==> config.mk <==
export PLATFORM = ihp-sg13g2
export DESIGN_NAME = inv_mac1d
export DESIGN_NICKNAME = d
export VERILOG_FILES = /design/src/rtl/inv_mac1d_pkg.sv /design/src/rtl/udiv_serial.sv /design/src/rtl/inv_mac1d.sv
export SDC_FILE = /design/constraint.sdc
export NUM_CORES = 1
export LEC_CHECK = 0
export ABC_CLOCK_PERIOD_IN_PS = 1830
export BUFFER_PORTS_ARGS = -buffer_cell sg13g2_buf_4
export CAP_MARGIN = 0
export CELL_PAD_IN_SITES_DETAIL_PLACEMENT = 0
export CELL_PAD_IN_SITES_GLOBAL_PLACEMENT = 1
export CORE_MARGIN = 17
export CORE_UTILIZATION = 40
export DETAILED_ROUTE_END_ITERATION = 10
export PLACE_DENSITY_LB_ADDON = 0.12
export SLEW_MARGIN = 5
export SYNTH_ARGS = -nofsm -noshare
export SYNTH_HDL_FRONTEND = slang
export SYNTH_SLANG_ARGS = --single-unit
export TNS_END_PERCENT = 10
==> constraint.sdc <==
create_clock -name clk_in -period 1.83 [get_ports clk_in]
set_input_delay 0.2745 -clock clk_in [delete_from_list [all_inputs] [get_ports clk_in]]
set_output_delay 0.2745 -clock clk_in [all_outputs]
set_load 0.05 [all_outputs]
==> src/rtl/inv_mac1d_pkg.sv <==
// inv_mac1d_pkg
// Shared definitions for the inverse-MAC solver (inv_mac1d) and its
// serial divider.
//   state_t : controller state encoding, also driven out of inv_mac1d
//             on its "state" debug port.
//   fp_max  : constant function used to derive fixed-point widths.
package inv_mac1d_pkg;

   typedef enum logic [1:0] {
      ST_IDLE = 2'd0,
      ST_CALC = 2'd1,
      ST_DONE = 2'd2
   } state_t;

   function automatic int fp_max(input int a, input int b);
      return (a > b) ? a : b;
   endfunction

endpackage

==> src/rtl/udiv_serial.sv <==
// udiv_serial
// Unsigned bit-serial restoring divider. It produces one quotient bit per
// clock, MSB first, and truncates toward zero.
// Ports:
//   clk      : clock
//   rst_n    : synchronous active-low reset
//   start    : load dividend/divisor; iterations run on the next NW edges
//   dividend : NW-bit unsigned dividend
//   divisor  : DW-bit unsigned divisor (caller guarantees non-zero)
//   busy     : high while iterations are pending
//   done     : one-cycle pulse after the final iteration edge
//   quotient : NW-bit quotient, valid while done is high and held afterwards
module udiv_serial #(
   parameter int NW = 21,
   parameter int DW = 13
) (
   input  logic          clk,
   input  logic          rst_n,
   input  logic          start,
   input  logic [NW-1:0] dividend,
   input  logic [DW-1:0] divisor,
   output logic          busy,
   output logic          done,
   output logic [NW-1:0] quotient
);

   localparam int CW = $clog2(NW + 1);

   // quo_q starts out holding the dividend. Each iteration shifts one
   // dividend bit out of the top and one quotient bit in at the bottom.
   logic [NW-1:0] quo_q;
   logic [DW-1:0] rem_q;
   logic [DW-1:0] dsr_q;
   logic [CW-1:0] cnt_q;

   logic [DW:0]   trial;
   logic [DW-1:0] diff;
   logic          fits;

   // The remainder is always below the divisor, so the trial value is
   // below 2*divisor. When the divisor fits, the difference therefore
   // also fits in DW bits.
   always_comb begin
      trial = {rem_q, quo_q[NW-1]};
      fits  = (trial >= {1'b0, dsr_q});
      diff  = trial[DW-1:0] - dsr_q;
   end

   always_ff @(posedge clk) begin
      if (!rst_n) begin
         quo_q <= '0;
         rem_q <= '0;
         dsr_q <= '0;
         cnt_q <= '0;
         busy  <= 1'b0;
         done  <= 1'b0;
      end else begin
         done <= 1'b0;
         if (start) begin
            quo_q <= dividend;
            rem_q <= '0;
            dsr_q <= divisor;
            cnt_q <= CW'(NW);
            busy  <= 1'b1;
         end else if (busy) begin
            quo_q <= (quo_q << 1) | NW'(fits);
            rem_q <= fits ? diff : trial[DW-1:0];
            cnt_q <= cnt_q - CW'(1);
            if (cnt_q == CW'(1)) begin
               busy <= 1'b0;
               done <= 1'b1;
            end
         end
      end
   end

   assign quotient = quo_q;

endmodule

==> src/rtl/inv_mac1d.sv <==
// inv_mac1d
// Solves m*x + b = y for x, i.e. x = (y - b) / m, in signed fixed point.
// D = y - b is formed exactly, |D| is pre-shifted so the quotient lands on
// the binary point of x, and the magnitudes are divided by udiv_serial.
// The sign is applied afterwards and the result saturates to the x range.
// Division by zero skips the divider and returns the saturated value whose
// sign matches D.
// Ports:
//   clk_in    : clock
//   rst_in    : synchronous active-low reset
//   m_in      : signed slope        (IW_M.QW_M)
//   y_in      : signed target       (IW_Y.QW_Y)
//   b_in      : signed offset       (IW_B.QW_B)
//   in_valid  : operands valid
//   in_ready  : block is idle and can take operands
//   x_out     : signed solution     (IW_X.QW_X)
//   div0_out  : m was zero
//   ovf_out   : x was saturated
//   out_valid : result valid
//   out_ready : consumer takes the result
//   state     : controller state (debug)
//
// Handshakes: a transfer happens on a rising edge where valid and ready
// are both high. The producer holds valid and its payload until that
// edge. The input side accepts only in IDLE. The output side holds
// x/flags and out_valid until out_ready is seen. The handshake edge
// returns to IDLE, and in_ready rises after that edge, which leaves a
// one-cycle bubble between jobs.
module inv_mac1d
   import inv_mac1d_pkg::*;
#(
   parameter int IW_M = 4,
   parameter int QW_M = 8,
   parameter int IW_Y = 4,
   parameter int QW_Y = 8,
   parameter int IW_B = 4,
   parameter int QW_B = 8,
   parameter int IW_X = 4,
   parameter int QW_X = 8
) (
   input  logic                 clk_in,
   input  logic                 rst_in,
   input  logic [IW_M+QW_M-1:0] m_in,
   input  logic [IW_Y+QW_Y-1:0] y_in,
   input  logic [IW_B+QW_B-1:0] b_in,
   input  logic                 in_valid,
   output logic                 in_ready,
   output logic [IW_X+QW_X-1:0] x_out,
   output logic                 div0_out,
   output logic                 ovf_out,
   output logic                 out_valid,
   input  logic                 out_ready,
   output state_t               state
);

   localparam int WL_M = IW_M + QW_M;
   localparam int WL_Y = IW_Y + QW_Y;
   localparam int WL_B = IW_B + QW_B;
   localparam int WL_X = IW_X + QW_X;
   localparam int IW_D = fp_max(IW_Y, IW_B) + 1;
   localparam int QW_D = fp_max(QW_Y, QW_B);
   localparam int WL_D = IW_D + QW_D;
   localparam int S    = QW_X + QW_M - QW_D;
   localparam int S_U  = (S < 0) ? 0 : S;
   localparam int WN   = WL_D + S_U;
   // One extra bit so the most negative m still has a representable magnitude.
   localparam int WM   = WL_M + 1;
   localparam int CW   = fp_max(WN, WL_X) + 1;

   localparam logic [CW-1:0]   POS_LIM = (CW'(1) << (WL_X - 1)) - CW'(1);
   localparam logic [CW-1:0]   NEG_LIM = CW'(1) << (WL_X - 1);
   localparam logic [WL_X-1:0] X_MAX   = {1'b0, {(WL_X-1){1'b1}}};
   localparam logic [WL_X-1:0] X_MIN   = {1'b1, {(WL_X-1){1'b0}}};

   // If S were negative, the quotient could not carry enough fraction bits.
   if (S < 0) begin : g_bad_shift
      $error("inv_mac1d: QW_X + QW_M must be >= max(QW_Y, QW_B)");
   end

   logic [WL_D-1:0] y_al;
   logic [WL_D-1:0] b_al;
   logic [WL_D-1:0] d_val;
   logic [WL_D:0]   d_mag;
   logic [WM-1:0]   m_mag;
   logic [WN-1:0]   dividend;
   logic            d_neg;
   logic            m_neg;
   logic            m_zero;
   logic            accept;

   logic            div_start;
   logic            div_busy;
   logic            div_done;
   logic [WN-1:0]   quotient;

   logic [CW-1:0]   q_w;
   logic [WL_X-1:0] x_next;
   logic            ovf_next;

   logic            neg_q;    // sign of the result
   logic            d_neg_q;  // sign of D, selects the div-by-zero rail

   // Operand preparation uses the live inputs. The divider latches the
   // prepared values on the accept edge, so iterations start on the next edge.
   always_comb begin
      // Sign-extend to WL_D, then zero-fill the LSBs to align binary points.
      y_al   = {{(WL_D-WL_Y){y_in[WL_Y-1]}}, y_in} << (QW_D - QW_Y);
      b_al   = {{(WL_D-WL_B){b_in[WL_B-1]}}, b_in} << (QW_D - QW_B);
      d_val  = y_al - b_al;
      d_neg  = d_val[WL_D-1];
      d_mag  = d_neg ? ((WL_D+1)'(0) - {1'b1, d_val}) : {1'b0, d_val};
      m_neg  = m_in[WL_M-1];
      m_mag  = m_neg ? (WM'(0) - {1'b1, m_in}) : {1'b0, m_in};
      m_zero = (m_in == '0);
      // The extra integer bit of D keeps |D| below 2^(WL_D-1), so the top
      // bit of d_mag is always zero and truncation is safe when S == 0.
      dividend = WN'(d_mag) << S_U;
   end

   assign accept    = in_valid && in_ready;
   assign div_start = accept && !m_zero && !div_busy;

   udiv_serial #(
      .NW (WN),
      .DW (WM)
   ) u_div (
      .clk      (clk_in),
      .rst_n    (rst_in),
      .start    (div_start),
      .dividend (dividend),
      .divisor  (m_mag),
      .busy     (div_busy),
      .done     (div_done),
      .quotient (quotient)
   );

   // Apply the sign and saturate. A negative result can reach one step
   // further than a positive one (-2^(WL_X-1)).
   always_comb begin
      q_w      = CW'(quotient);
      ovf_next = 1'b0;
      x_next   = '0;
      if (neg_q) begin
         ovf_next = (q_w > NEG_LIM);
         x_next   = ovf_next ? X_MIN : (WL_X'(0) - q_w[WL_X-1:0]);
      end else begin
         ovf_next = (q_w > POS_LIM);
         x_next   = ovf_next ? X_MAX : q_w[WL_X-1:0];
      end
   end

   always_ff @(posedge clk_in) begin
      if (!rst_in) begin
         state     <= ST_IDLE;
         in_ready  <= 1'b1;
         out_valid <= 1'b0;
         x_out     <= '0;
         div0_out  <= 1'b0;
         ovf_out   <= 1'b0;
         neg_q     <= 1'b0;
         d_neg_q   <= 1'b0;
      end else begin
         case (state)
            ST_IDLE: begin
               if (accept) begin
                  neg_q    <= d_neg ^ m_neg;
                  d_neg_q  <= d_neg;
                  in_ready <= 1'b0;
                  state    <= m_zero ? ST_DONE : ST_CALC;
               end
            end
            ST_CALC: begin
               if (div_done) begin
                  x_out     <= x_next;
                  ovf_out   <= ovf_next;
                  div0_out  <= 1'b0;
                  out_valid <= 1'b1;
                  state     <= ST_DONE;
               end
            end
            ST_DONE: begin
               // DONE without out_valid is only reached from the m == 0
               // shortcut. The saturated result is published one edge later.
               if (!out_valid) begin
                  x_out     <= d_neg_q ? X_MIN : X_MAX;
                  div0_out  <= 1'b1;
                  ovf_out   <= 1'b0;
                  out_valid <= 1'b1;
               end else if (out_ready) begin
                  out_valid <= 1'b0;
                  in_ready  <= 1'b1;
                  state     <= ST_IDLE;
               end
            end
            default: begin
               state    <= ST_IDLE;
               in_ready <= 1'b1;
            end
         endcase
      end
   end

endmodule

==> results of run 1 <==
-- registers in the layout (all words and copies together), names as in the netlist, 2 cells and up --
signal and count:
u_div.quotient 21, u_div.rem_q 13, u_div.dsr_q 12, state 2
u_div.cnt_q 5, x_out 12
-- synthesized netlist by cell type (2+ instances only) --
cell,number
nor2_1,97
o21ai_1,80
dfrbpq_1,73
nand2_1,67
a21oi_1,50
nor2b_1,42
buf_1,36
nand2b_1,34
inv_1,33
and2_1,31
a221oi_1,29
nor3_1,29
xnor2_1,28
nand3_1,19
nor4_1,15
a22oi_1,12
buf_4,11
nand4_1,11
and3_1,9
and4_1,9
buf_2,9
xor2_1,8
a21o_1,7
or2_1,7
nand3b_1,6
mux2_1,4
or3_1,4
nor4_2,3
or4_1,3
and4_2,2
-- repair_timing --
action / in CTS / in global routing
setup endpoints to repair: 9 / 57
pin swaps: 3 / 17
setup buffers: 1 / 5
resized for setup: 1 / 37
-- power by group through the flow --
stage	registers [mW]	logic, mW	clock network, mW
after floorplan	2.37	0.777	0
after global placement	2.39	1.07	0
after detailed placement	2.40	1.09	0
after CTS	2.38	1.10	1.90
after global routing	2.39	1.32	1.97
final	2.38	1.18	1.87
-- worst paths after layout --
path	startpoint	end	cells past startpoint
max	y_in[0]	u_div.quotient[19]	12
min	rst_in	u_div.quotient[17]	3
max reg2reg	u_div.dsr_q[0]	u_div.rem_q[9]	11
min reg2reg	u_div.quotient[14]	u_div.quotient[15]	2
-- final cells by class --
| type | count | area (µm²) |
|---|---|---|
| sequential | 73 | 3580 |
| clock buffer | 17 | 749 |
| tie | 73 | 530 |
| clock inverter | 7 | 38.1 |
| fill | 1455 | 11600 |
| inverter | 33 | 183 |
| timing repair buffer | 194 | 1950 |
| multi-input combinational | 611 | 6110 |
-- per-stage QoR --
| stage | utilization | TNS [ns] | worst slack, ns | area, µm² | total power [mW] |
|---|---|---|---|---|---|
| floorplan | - | -0.518 | -0.0891 | 10800 | 3.15 |
| global placement | 0.488 | -7.56 | -0.224 | 12100 | 3.46 |
| detailed placement | 0.488 | -9.43 | -0.322 | 12100 | 3.48 |
| CTS | 0.520 | -0.00497 | -0.00497 | 12900 | 5.38 |
| global route | 0.532 | -1.51 | -0.186 | 13100 | 5.69 |
| finish | 0.532 | -0.00790 | -0.00790 | 13100 | 5.43 |
-- metal layers --
layer,up-vias,global-route usage
Metal5,-,0
Metal4,2,0.000474
Metal3,119,0.128
Metal2,2565,0.194
Metal1,3127,-
-- worst register-to-register path, stage by stage (launching register included) --
cell and delay (ns):
dfrbpq_2 0.18, nor2b_2 0.09, a221oi_1 0.22, a221oi_1 0.10
or3_1 0.20, a21oi_2 0.08, o21ai_1 0.08, a221oi_1 0.12
or4_1 0.23, buf_2 0.14, a21oi_1 0.07, nor4_1 0.14
-- kinds of logic after synthesis --
kind of cell,after synthesis
simple gates,393
mux,4
buf+inv,90
compound gates,178
other cells,1
flops,73
xor+xnor,36
==> reports/summary.txt, run 1 <==
Outcome: finished with violations
Failing checks: fanout limit, setup timing
Syn avg cell area: 13.2 µm²
Clock Power Share: 0.344
Register area share after synthesis: 0.350
Critical Path AT: 1.98 ns
Hold Violations, Final: 0
GPL Wtd Cong: 0.524
Number of clock sinks: 73
Compound-cell area share of the yosys netlist: 0.178
Routed wl Metal4: 564 µm
Core box area: 24700 µm²
Largest net degree at the start of global routing: 17
Netlist Area Pre-Place: 10200 µm²
Dpl hpwl: 17500 µm
Worst Path Buf+Inv: 1
Comb power frac: 0.218
Antenna-violating nets left: 0
Post-synthesis mux area share: 0.00710
Die X-Extent: 194 µm
Sequential power share: 0.438
Critical Path End Type: flop
Count of final setup violators: 1
#FFs+latches synth: 73
Die Y: 194 µm
Vias in the first global route: 5912
Layout Cells excl Fill: 1008
Inserted Diodes: 0
CP required: 1.97 ns
Port bufs: 57
Psw: 1.29 mW
Synth warnings: 1
Final period utilization: 1.00
Tap Count: 0
Worst-path clk slew: 0.03 ns
Nets: 1043
DR top layer: Metal5
Slew HR: 0.879
Largest family of logic cells by synthesized area: simple AND/OR/NAND/NOR gates
Router iterations before antenna repair: 5
Critical Path Most Common Cell: a221oi_1
Initial antenna violation count: 0
Leak pwr: 790 nW
Worst-path cell chain: buf_4 -> nand2b_1 -> a221oi_1 -> o21ai_1 -> nand3_1 -> and4_2 -> nor4_2 -> a221oi_1 -> a221oi_1 -> a21o_1 -> a221oi_1 -> a221oi_1
DR vias: 5813
WHS: 0.171 ns
CTS tree: built
Largest area contributor in the netlist: dfrbpq_1
Starting Density: 0.414
Dpl cells: 978
H-tree Lvls: 4
# hold bufs at CTS: 0
Maximum vdd ir drop: 7880 µV
Min Tclk post-route: 1.84 ns
CP peak stage delay: 0.24 ns
Layout cell share with drive strength beyond 1: 0.128
Initial DRC count: 274
Top Ports: 58
Simple-Gate Fraction of Synth Area: 0.344
Final WL: 21700 µm
MaxCap Viol Count: 0
Worst path top cell family by delay: compound AO/OA/AOI/OAI gates
Yosys cell types: 37
RSZ-0062 raised after global routing: true
Least-Margin Pin Slew: 0.303 ns
Post-DR vias/cell: 5.77
Top_reg_cell synth: dfrbpq_1
First-pass GRT wire length: 35400 µm
Commonest non-fill, non-tap cell in the layout: buf_1
Worst setup margin: -0.00790 ns
Worst Skew: 0.00362 ns
Largest cells by area after synthesis: dfrbpq_1, o21ai_1, nor2_1
Longest Clk Path Bufs: 2
CTS Root Buffer Type: buf_8
Total die area: 37600 µm²
Peak Freq: 544 MHz
Commonest non-fill, non-tap cells in the layout: buf_1, nor2_1, o21ai_1
Average routed wire per standard cell: 21.5 µm
Path type of the worst setup path: in -> reg
Sw Share: 0.237
Startpoint types: input port
DRC Markers: 0
R2R setup slack: 0.02 ns
Critical Path Fanout Max: 6
Skew-Pair Late Insertion Delay: 0.29 ns
Total CTS buffers: 17
Total internal power: 4.14 mW
Worst min-delay path category: in -> reg
Fin. max-slew vios: 0
Metal3 wire length: 9470 µm
Cells after Synth: 775
Max-fanout violation count: 1
XOR/XNOR Fraction of Synth Area: 0.0511
CP max stage cell: nand3_1
Std cell rows: 41
Top-area cell type share of the netlist area: 0.350
Power per standard cell area: 413 nW/µm²
Synth-to-Final Area Change: 28.5%
Grt total ovfl: 0
Metal2 wire length: 11600 µm
GRT Total Usage: 0.0788
Power figures use the tool's default switching activity.
==> inputs of run 2 (changes only) <==
CORE_UTILIZATION = 42   (was 40)
==> run 2 against run 1 <==
The flow finishes with violations (fanout limit). Sequential share of layout area fell by 0.11 points. Register-to-register slack improved by 0.02 ns. Via count barely moved. Non-clock buffer count rose by 6. Sequential power barely moved. Critical endpoint is now u_div.rem_q[8]. Highest routed layer is now Metal4.
==> reports/summary.txt, run 2 (same netlist as run 1, synthesis figures left out) <==
Critical Path AT: 1.95 ns (-0.03 ns)
Core box area: 23500 µm² (-4.8%)
Reg-to-reg startpoint: u_div.quotient[20]
Total die area: 36100 µm² (-3.9%)
Psw: 1.28 mW (-0.37%)
RSZ-0062 raised after global routing: true
Grt total ovfl: 0 (unchanged)
Peak Freq: 558 MHz (+2.6%)
Slew HR: 0.884 (+0.00459)
Comb power frac: 0.219 (about the same)
Register area: 3580 µm² (about the same)
Port bufs: 57 (unchanged)
Initial DRC count: 343 (+25%)
Number of clock sinks: 73 (unchanged)
Count of final setup violators: 0 (-1)
CP required: 1.99 ns (+0.02 ns)
CTS Root Buffer Type: buf_8
Critical Path Most Common Cell: a221oi_1
Critical Path End Type: flop
Tap Count: 0 (unchanged)
CP peak stage delay: 0.28 ns (+0.04 ns)
Worst path depth: 13 (+1)
MaxCap Viol Count: 0 (unchanged)
Average routed wire per standard cell: 20.9 µm (-2.7%)
Final period utilization: 0.979 (-0.0258)
Worst path top cell family by delay: simple AND/OR/NAND/NOR gates
Vias in the first global route: 5867 (-0.76%)
Outcome: finished with violations
Worst Path Buf+Inv: 2 (+1)
Leak pwr: 709 nW (-10%)
Dpl cells: 984 (+0.61%)
Total internal power: 4.16 mW (+0.41%)
GRT Total Usage: 0.0809 (+0.00209)
Startpoint types: flop
Longest Clk Path Bufs: 2 (unchanged)
Initial antenna violation count: 0 (unchanged)
Starting Density: 0.435 (+0.0208)
Layout fillers: 1389 (-4.5%)
RR Endpoint: u_div.rem_q[8]
Worst-path clk slew: 0.03 ns (about the same)
Layout Cells excl Fill: 1014 (+0.60%)
CTS tree: built
H-tree Lvls: 4 (unchanged)
Top Ports: 58 (unchanged)
Power per standard cell area: 413 nW/µm² (-0.12%)
Dpl hpwl: 17200 µm (-1.8%)
DRC Markers: 0 (unchanged)
Die Y: 190 µm (-2.0%)
R2R setup slack: 0.04 ns (+0.02 ns)
Router iterations before antenna repair: 4 (-1)
Layout cell share with drive strength beyond 1: 0.125 (-0.00273)
Max FFs per register: 21 (unchanged)
Hold Violations, Final: 0 (unchanged)
Die X-Extent: 190 µm (-2.0%)
Nets: 1049 (+0.58%)
Max-fanout violation count: 1 (unchanged)
CP max stage cell: or4_1
DR vias: 5815 (+0.034%)
Critical Path Fanout Max: 8 (+2)
Maximum vdd ir drop: 7060 µV (-10%)
Least-Margin Pin Slew: 0.292 ns (-0.0115 ns)
Sequential power share: 0.436 (-0.002)
GPL Wtd Cong: 0.533 (+1.8%)
Critical path launch point: u_div.quotient[20]
Min Tclk post-route: 1.79 ns (-0.0472 ns)
Synth-to-Final Area Change: 28.9%
Inserted Diodes: 0 (unchanged)
Final WL: 21200 µm (-2.1%)
Worst Skew: 0.00826 ns (+0.00465 ns)
Skew-Pair Late Insertion Delay: 0.30 ns (about the same)
Std cell rows: 40 (-2.4%)
Multi-input logic area: 6080 µm² (-0.48%)
Worst reg2reg path depth: 13 (+2)
# hold bufs at CTS: 0 (unchanged)
Post-DR vias/cell: 5.73 (-0.56%)
First-pass GRT wire length: 34900 µm (-1.4%)
Clock Power Share: 0.345 (about the same)
Worst min-delay path category: in -> reg
Failing checks: fanout limit
Commonest non-fill, non-tap cell in the layout: buf_1
Total CTS buffers: 17 (unchanged)
Total power: 5.44 mW (+0.22%)
HP Start: m_in[11]
Worst-path cell chain: nand2b_1 -> a21oi_2 -> a221oi_1 -> a221oi_1 -> or3_1 -> a21oi_2 -> o21ai_1 -> a221oi_1 -> or4_1 -> buf_2 -> buf_8 -> and4_1 -> nor4_2
Antenna-violating nets left: 0 (unchanged)
Sw Share: 0.236 (-0.00139)
Path type of the worst setup path: reg -> reg
Critical path capture point: u_div.rem_q[8]
Largest net degree at the start of global routing: 17 (unchanged)
Fin. max-slew vios: 0 (unchanged)
Commonest non-fill, non-tap cells in the layout: buf_1, nor2_1, o21ai_1
-- run 2: changes by cell type in the layout (fill, tap and decap cells not counted), sizes merged --
cell,delta
buf,+6
-- run 2: repair_timing --
| action | 4_1_cts | 5_1_grt |
|---|---|---|
| setup buffers | 0 | 6 |
| endpoints found under the setup margin | 19 | 45 |
| pin swaps | 1 | 18 |
| resized for setup | 3 | 25 |
-- run 2: layout make-up --
| type | instances | area share |
|---|---|---|
| multi-input cells | 611 | 0.461 |
| inverters | 33 | 0.0136 |
| flip-flops and latches | 73 | 0.272 |
| tie cells | 73 | 0.0402 |
| repair buffers | 200 | 0.154 |
| clock buffers | 17 | 0.0568 |
| clock inverters | 7 | 0.00289 |
-- run 2: how the worst min path moves through the flow --
stage          slack (ns)            endpoint  cells after the start
6_report             0.21     u_div.dsr_q[11]                      3
5_1_grt              0.23     u_div.dsr_q[11]                      3
4_1_cts              0.20     u_div.dsr_q[11]                      3
3_5_place_dp         0.30  u_div.quotient[15]                      2
3_3_place_gp         0.29  u_div.quotient[15]                      2
2_1_floorplan        0.27  u_div.quotient[15]                      2
-- run 2: power groups by stage --
stage	registers, mW	logic [mW]	clock network [mW]
after floorplan	2.37	0.777	0
after global placement	2.39	1.08	0
after detailed placement	2.39	1.10	0
after CTS	2.37	1.11	1.91
after global routing	2.39	1.33	1.98
final	2.37	1.19	1.88
-- run 2: worst min-delay path: stages --
cell	delay [ns]
buf_4	0.09
nand3_1	0.04
a21oi_1	0.05
-- run 2: metrics by stage --
step | util | setup WS, ns | hold slack [ns] | setup TNS (ns) | area [µm²]
2_1_floorplan | - | -0.0891 | 0.273 | -0.518 | 10800
3_3_place_gp | 0.517 | -0.270 | 0.289 | -10.54 | 12200
3_5_place_dp | 0.517 | -0.339 | 0.300 | -13.18 | 12200
4_1_cts | 0.552 | 0.000212 | 0.196 | 0 | 13000
5_1_grt | 0.561 | -0.157 | 0.227 | -1.36 | 13200
6_report | 0.561 | 0.0393 | 0.205 | 0 | 13200
-- run 2: layer usage --
metal | wire [µm] | GRT usage | vias up
Metal1 | - | - | 3140
Metal2 | 11400 | 0.204 | 2551
Metal3 | 9180 | 0.127 | 124
Metal4 | 590 | 0.000740 | 0
Metal5 | 0 | 0 | -
==> inputs of run 3 (changes only) <==
CORE_UTILIZATION = 43   (was 42)
CTS_BUF_LIST = sg13g2_buf_8   (was default)
==> run 3 against run 2 <==
The flow finishes with violations (fanout limit, setup timing). Design area down 2.9%. Global-route usage about the same. Maximum frequency down 5.9%. Flip-flop and latch count unchanged. Largest cell class unchanged.
==> reports/summary.txt, run 3 (same netlist as run 1, synthesis figures left out) <==
Vias in the first global route: 5709 (-2.7%)
Sequential power share: 0.506 (+0.070)
Max FFs per register: 21 (unchanged)
Count of final setup violators: 3 (+3)
Dpl cell area: 12100 µm² (-0.48%)
Util after Layout: 0.551 (-0.00932)
Psw: 1.18 mW (-7.9%)
Power per standard cell area: 367 nW/µm² (-11%)
Layout cell share with drive strength beyond 1: 0.123 (-0.00211)
Place WS: -0.307 ns (+0.0327 ns)
Setup_tns: -0.138 ns (-0.138 ns)
Top Ports: 58 (unchanged)
RSZ-0062 raised after global routing: true
Worst min-delay path category: in -> reg
Total CTS buffers: 17 (unchanged)
DRC Markers: 0 (unchanged)
Worst path top cell family by delay: compound AO/OA/AOI/OAI gates
Port bufs: 57 (unchanged)
Critical Path AT: 2.00 ns (+0.05 ns)
Maximum vdd ir drop: 5880 µV (-17%)
Initial antenna violation count: 0 (unchanged)
Longest Clk Path Bufs: 2 (unchanged)
Peak Freq: 526 MHz (-5.9%)
CTS tree: built
Worst setup margin: -0.0725 ns (-0.112 ns)
Clock Power Share: 0.243 (-0.102)
Nets: 1042 (-0.67%)
Inserted Diodes: 0 (unchanged)
Grt total ovfl: 0 (unchanged)
Synth-to-Final Area Change: 25.2%
Layout fillers: 1358 (-2.2%)
Worst-path clk slew: 0.03 ns (about the same)
Leak pwr: 710 nW (+0.16%)
Largest net degree at the start of global routing: 17 (unchanged)
Total internal power: 3.52 mW (-15%)
Post-route cell area: 12800 µm² (-2.9%)
Critical Path Fanout Max: 6 (-2)
Slew HR: 0.868 (-0.0159)
Comb power frac: 0.252 (+0.033)
Min Tclk post-route: 1.90 ns (+0.112 ns)
Worst-path cell chain: buf_16 -> nand2b_2 -> a221oi_1 -> o21ai_1 -> nand3_1 -> a221oi_1 -> nor4_2 -> a221oi_1 -> a221oi_1 -> buf_1 -> or4_2 -> nand4_1 -> nor2b_1
Average routed wire per standard cell: 21.4 µm (+2.1%)
# hold bufs at CTS: 0 (unchanged)
Least-Margin Pin Slew: 0.332 ns (+0.0399 ns)
Tap Count: 0 (unchanged)
Skew-Pair Late Insertion Delay: 0.23 ns (-0.07 ns)
Critical Path Most Common Cell: a221oi_1
Multi-input logic area: 6070 µm² (-0.24%)
Std cell rows: 40 (unchanged)
DR vias: 5785 (-0.52%)
CTS Root Buffer Type: buf_8
Commonest non-fill, non-tap cell in the layout: buf_1
Post-DR vias/cell: 5.74 (+0.18%)
Antenna-violating nets left: 0 (unchanged)
CP max stage cell: a221oi_1
Critical Path End Type: flop
Die X-Extent: 188 µm (-0.96%)
Final WL: 21500 µm (+1.4%)
Total die area: 35400 µm² (-1.9%)
Router iterations before antenna repair: 6 (+2)
Max-fanout violation count: 1 (unchanged)
Core box area: 23200 µm² (-1.2%)
Fin. max-slew vios: 0 (unchanged)
Register area: 3580 µm² (about the same)
Worst Skew: 0.00751 ns (-0.000758 ns)
Outcome: finished with violations
Die Y: 188 µm (-0.96%)
GPL Wtd Cong: 0.551 (+3.3%)
Failing checks: fanout limit, setup timing
Starting Density: 0.440 (+0.00544)
Dpl hpwl: 17400 µm (+0.73%)
First-pass GRT wire length: 34400 µm (-1.6%)
GRT Total Usage: 0.0808 (about the same)
Commonest non-fill, non-tap cells in the layout: buf_1, nor2_1, o21ai_1
Sw Share: 0.251 (+0.0158)
CP peak stage delay: 0.25 ns (-0.03 ns)
Initial DRC count: 322 (-6.1%)
Final period utilization: 1.04 (+0.0611)
CP required: 1.93 ns (-0.06 ns)
Startpoint types: input port
Worst Path Buf+Inv: 2 (unchanged)
Hold Violations, Final: 0 (unchanged)
H-tree Lvls: 4 (unchanged)
Number of clock sinks: 73 (unchanged)
Path type of the worst setup path: in -> reg
MaxCap Viol Count: 0 (unchanged)
[run 3: area by class of cell]
class / count / share of cell area
Clock buffer: 17 / 0.0313
Clock inverter: 7 / 0.00298
Inverter: 33 / 0.0140
Multi-Input combinational cell: 611 / 0.474
Sequential cell: 73 / 0.280
Tie cell: 73 / 0.0414
Timing Repair Buffer: 193 / 0.157
[run 3: power by group through the flow]
stage / combinational, mW / clock, mW / sequential, mW
2_1_floorplan: 0.777 / 0 / 2.37
4_1_cts: 1.11 / 1.16 / 2.38
6_report: 1.18 / 1.14 / 2.38
3_5_place_dp: 1.10 / 0 / 2.40
5_1_grt: 1.31 / 1.23 / 2.39
3_3_place_gp: 1.08 / 0 / 2.39
[run 3: worst paths after layout]
check	startpoint	endpoint	slack (ns)	cells after the start
worst max-delay path	y_in[1]	u_div.quotient[17]	-0.07	13
worst min-delay path	rst_in	u_div.quotient[19]	0.25	3
worst max register to register	u_div.quotient[20]	u_div.rem_q[6]	0	13
worst min register to register	x_out[9]	x_out[9]	0.31	2
[run 3: what timing repair did]
item / CTS / global route
setup buffers: 0 / 5
endpoints found under the setup margin: 7 / 48
pin swaps: 4 / 21
resized for setup: 3 / 29
[run 3: tightest hold or removal path, stage by stage]
cell	delay (ns)
buf_4	0.08
o21ai_1	0.05
a221oi_1	0.04
[run 3: metrics by stage]
stage          std cells  power [mW]  hold slack [ns]
3_3_place_gp         978        3.47            0.300
5_1_grt             1007        4.93            0.256
6_report            1007        4.70            0.254
4_1_cts             1002        4.65            0.244
2_1_floorplan        847        3.15            0.273
3_5_place_dp         978        3.50            0.303
[run 3: routing by layer]
metal	global-route usage	wire (µm)	vias to the layer above
Metal5	0	10	-
Metal4	0.00113	564	2
Metal3	0.126	9190	112
Metal2	0.206	11800	2543
Metal1	-	-	3128
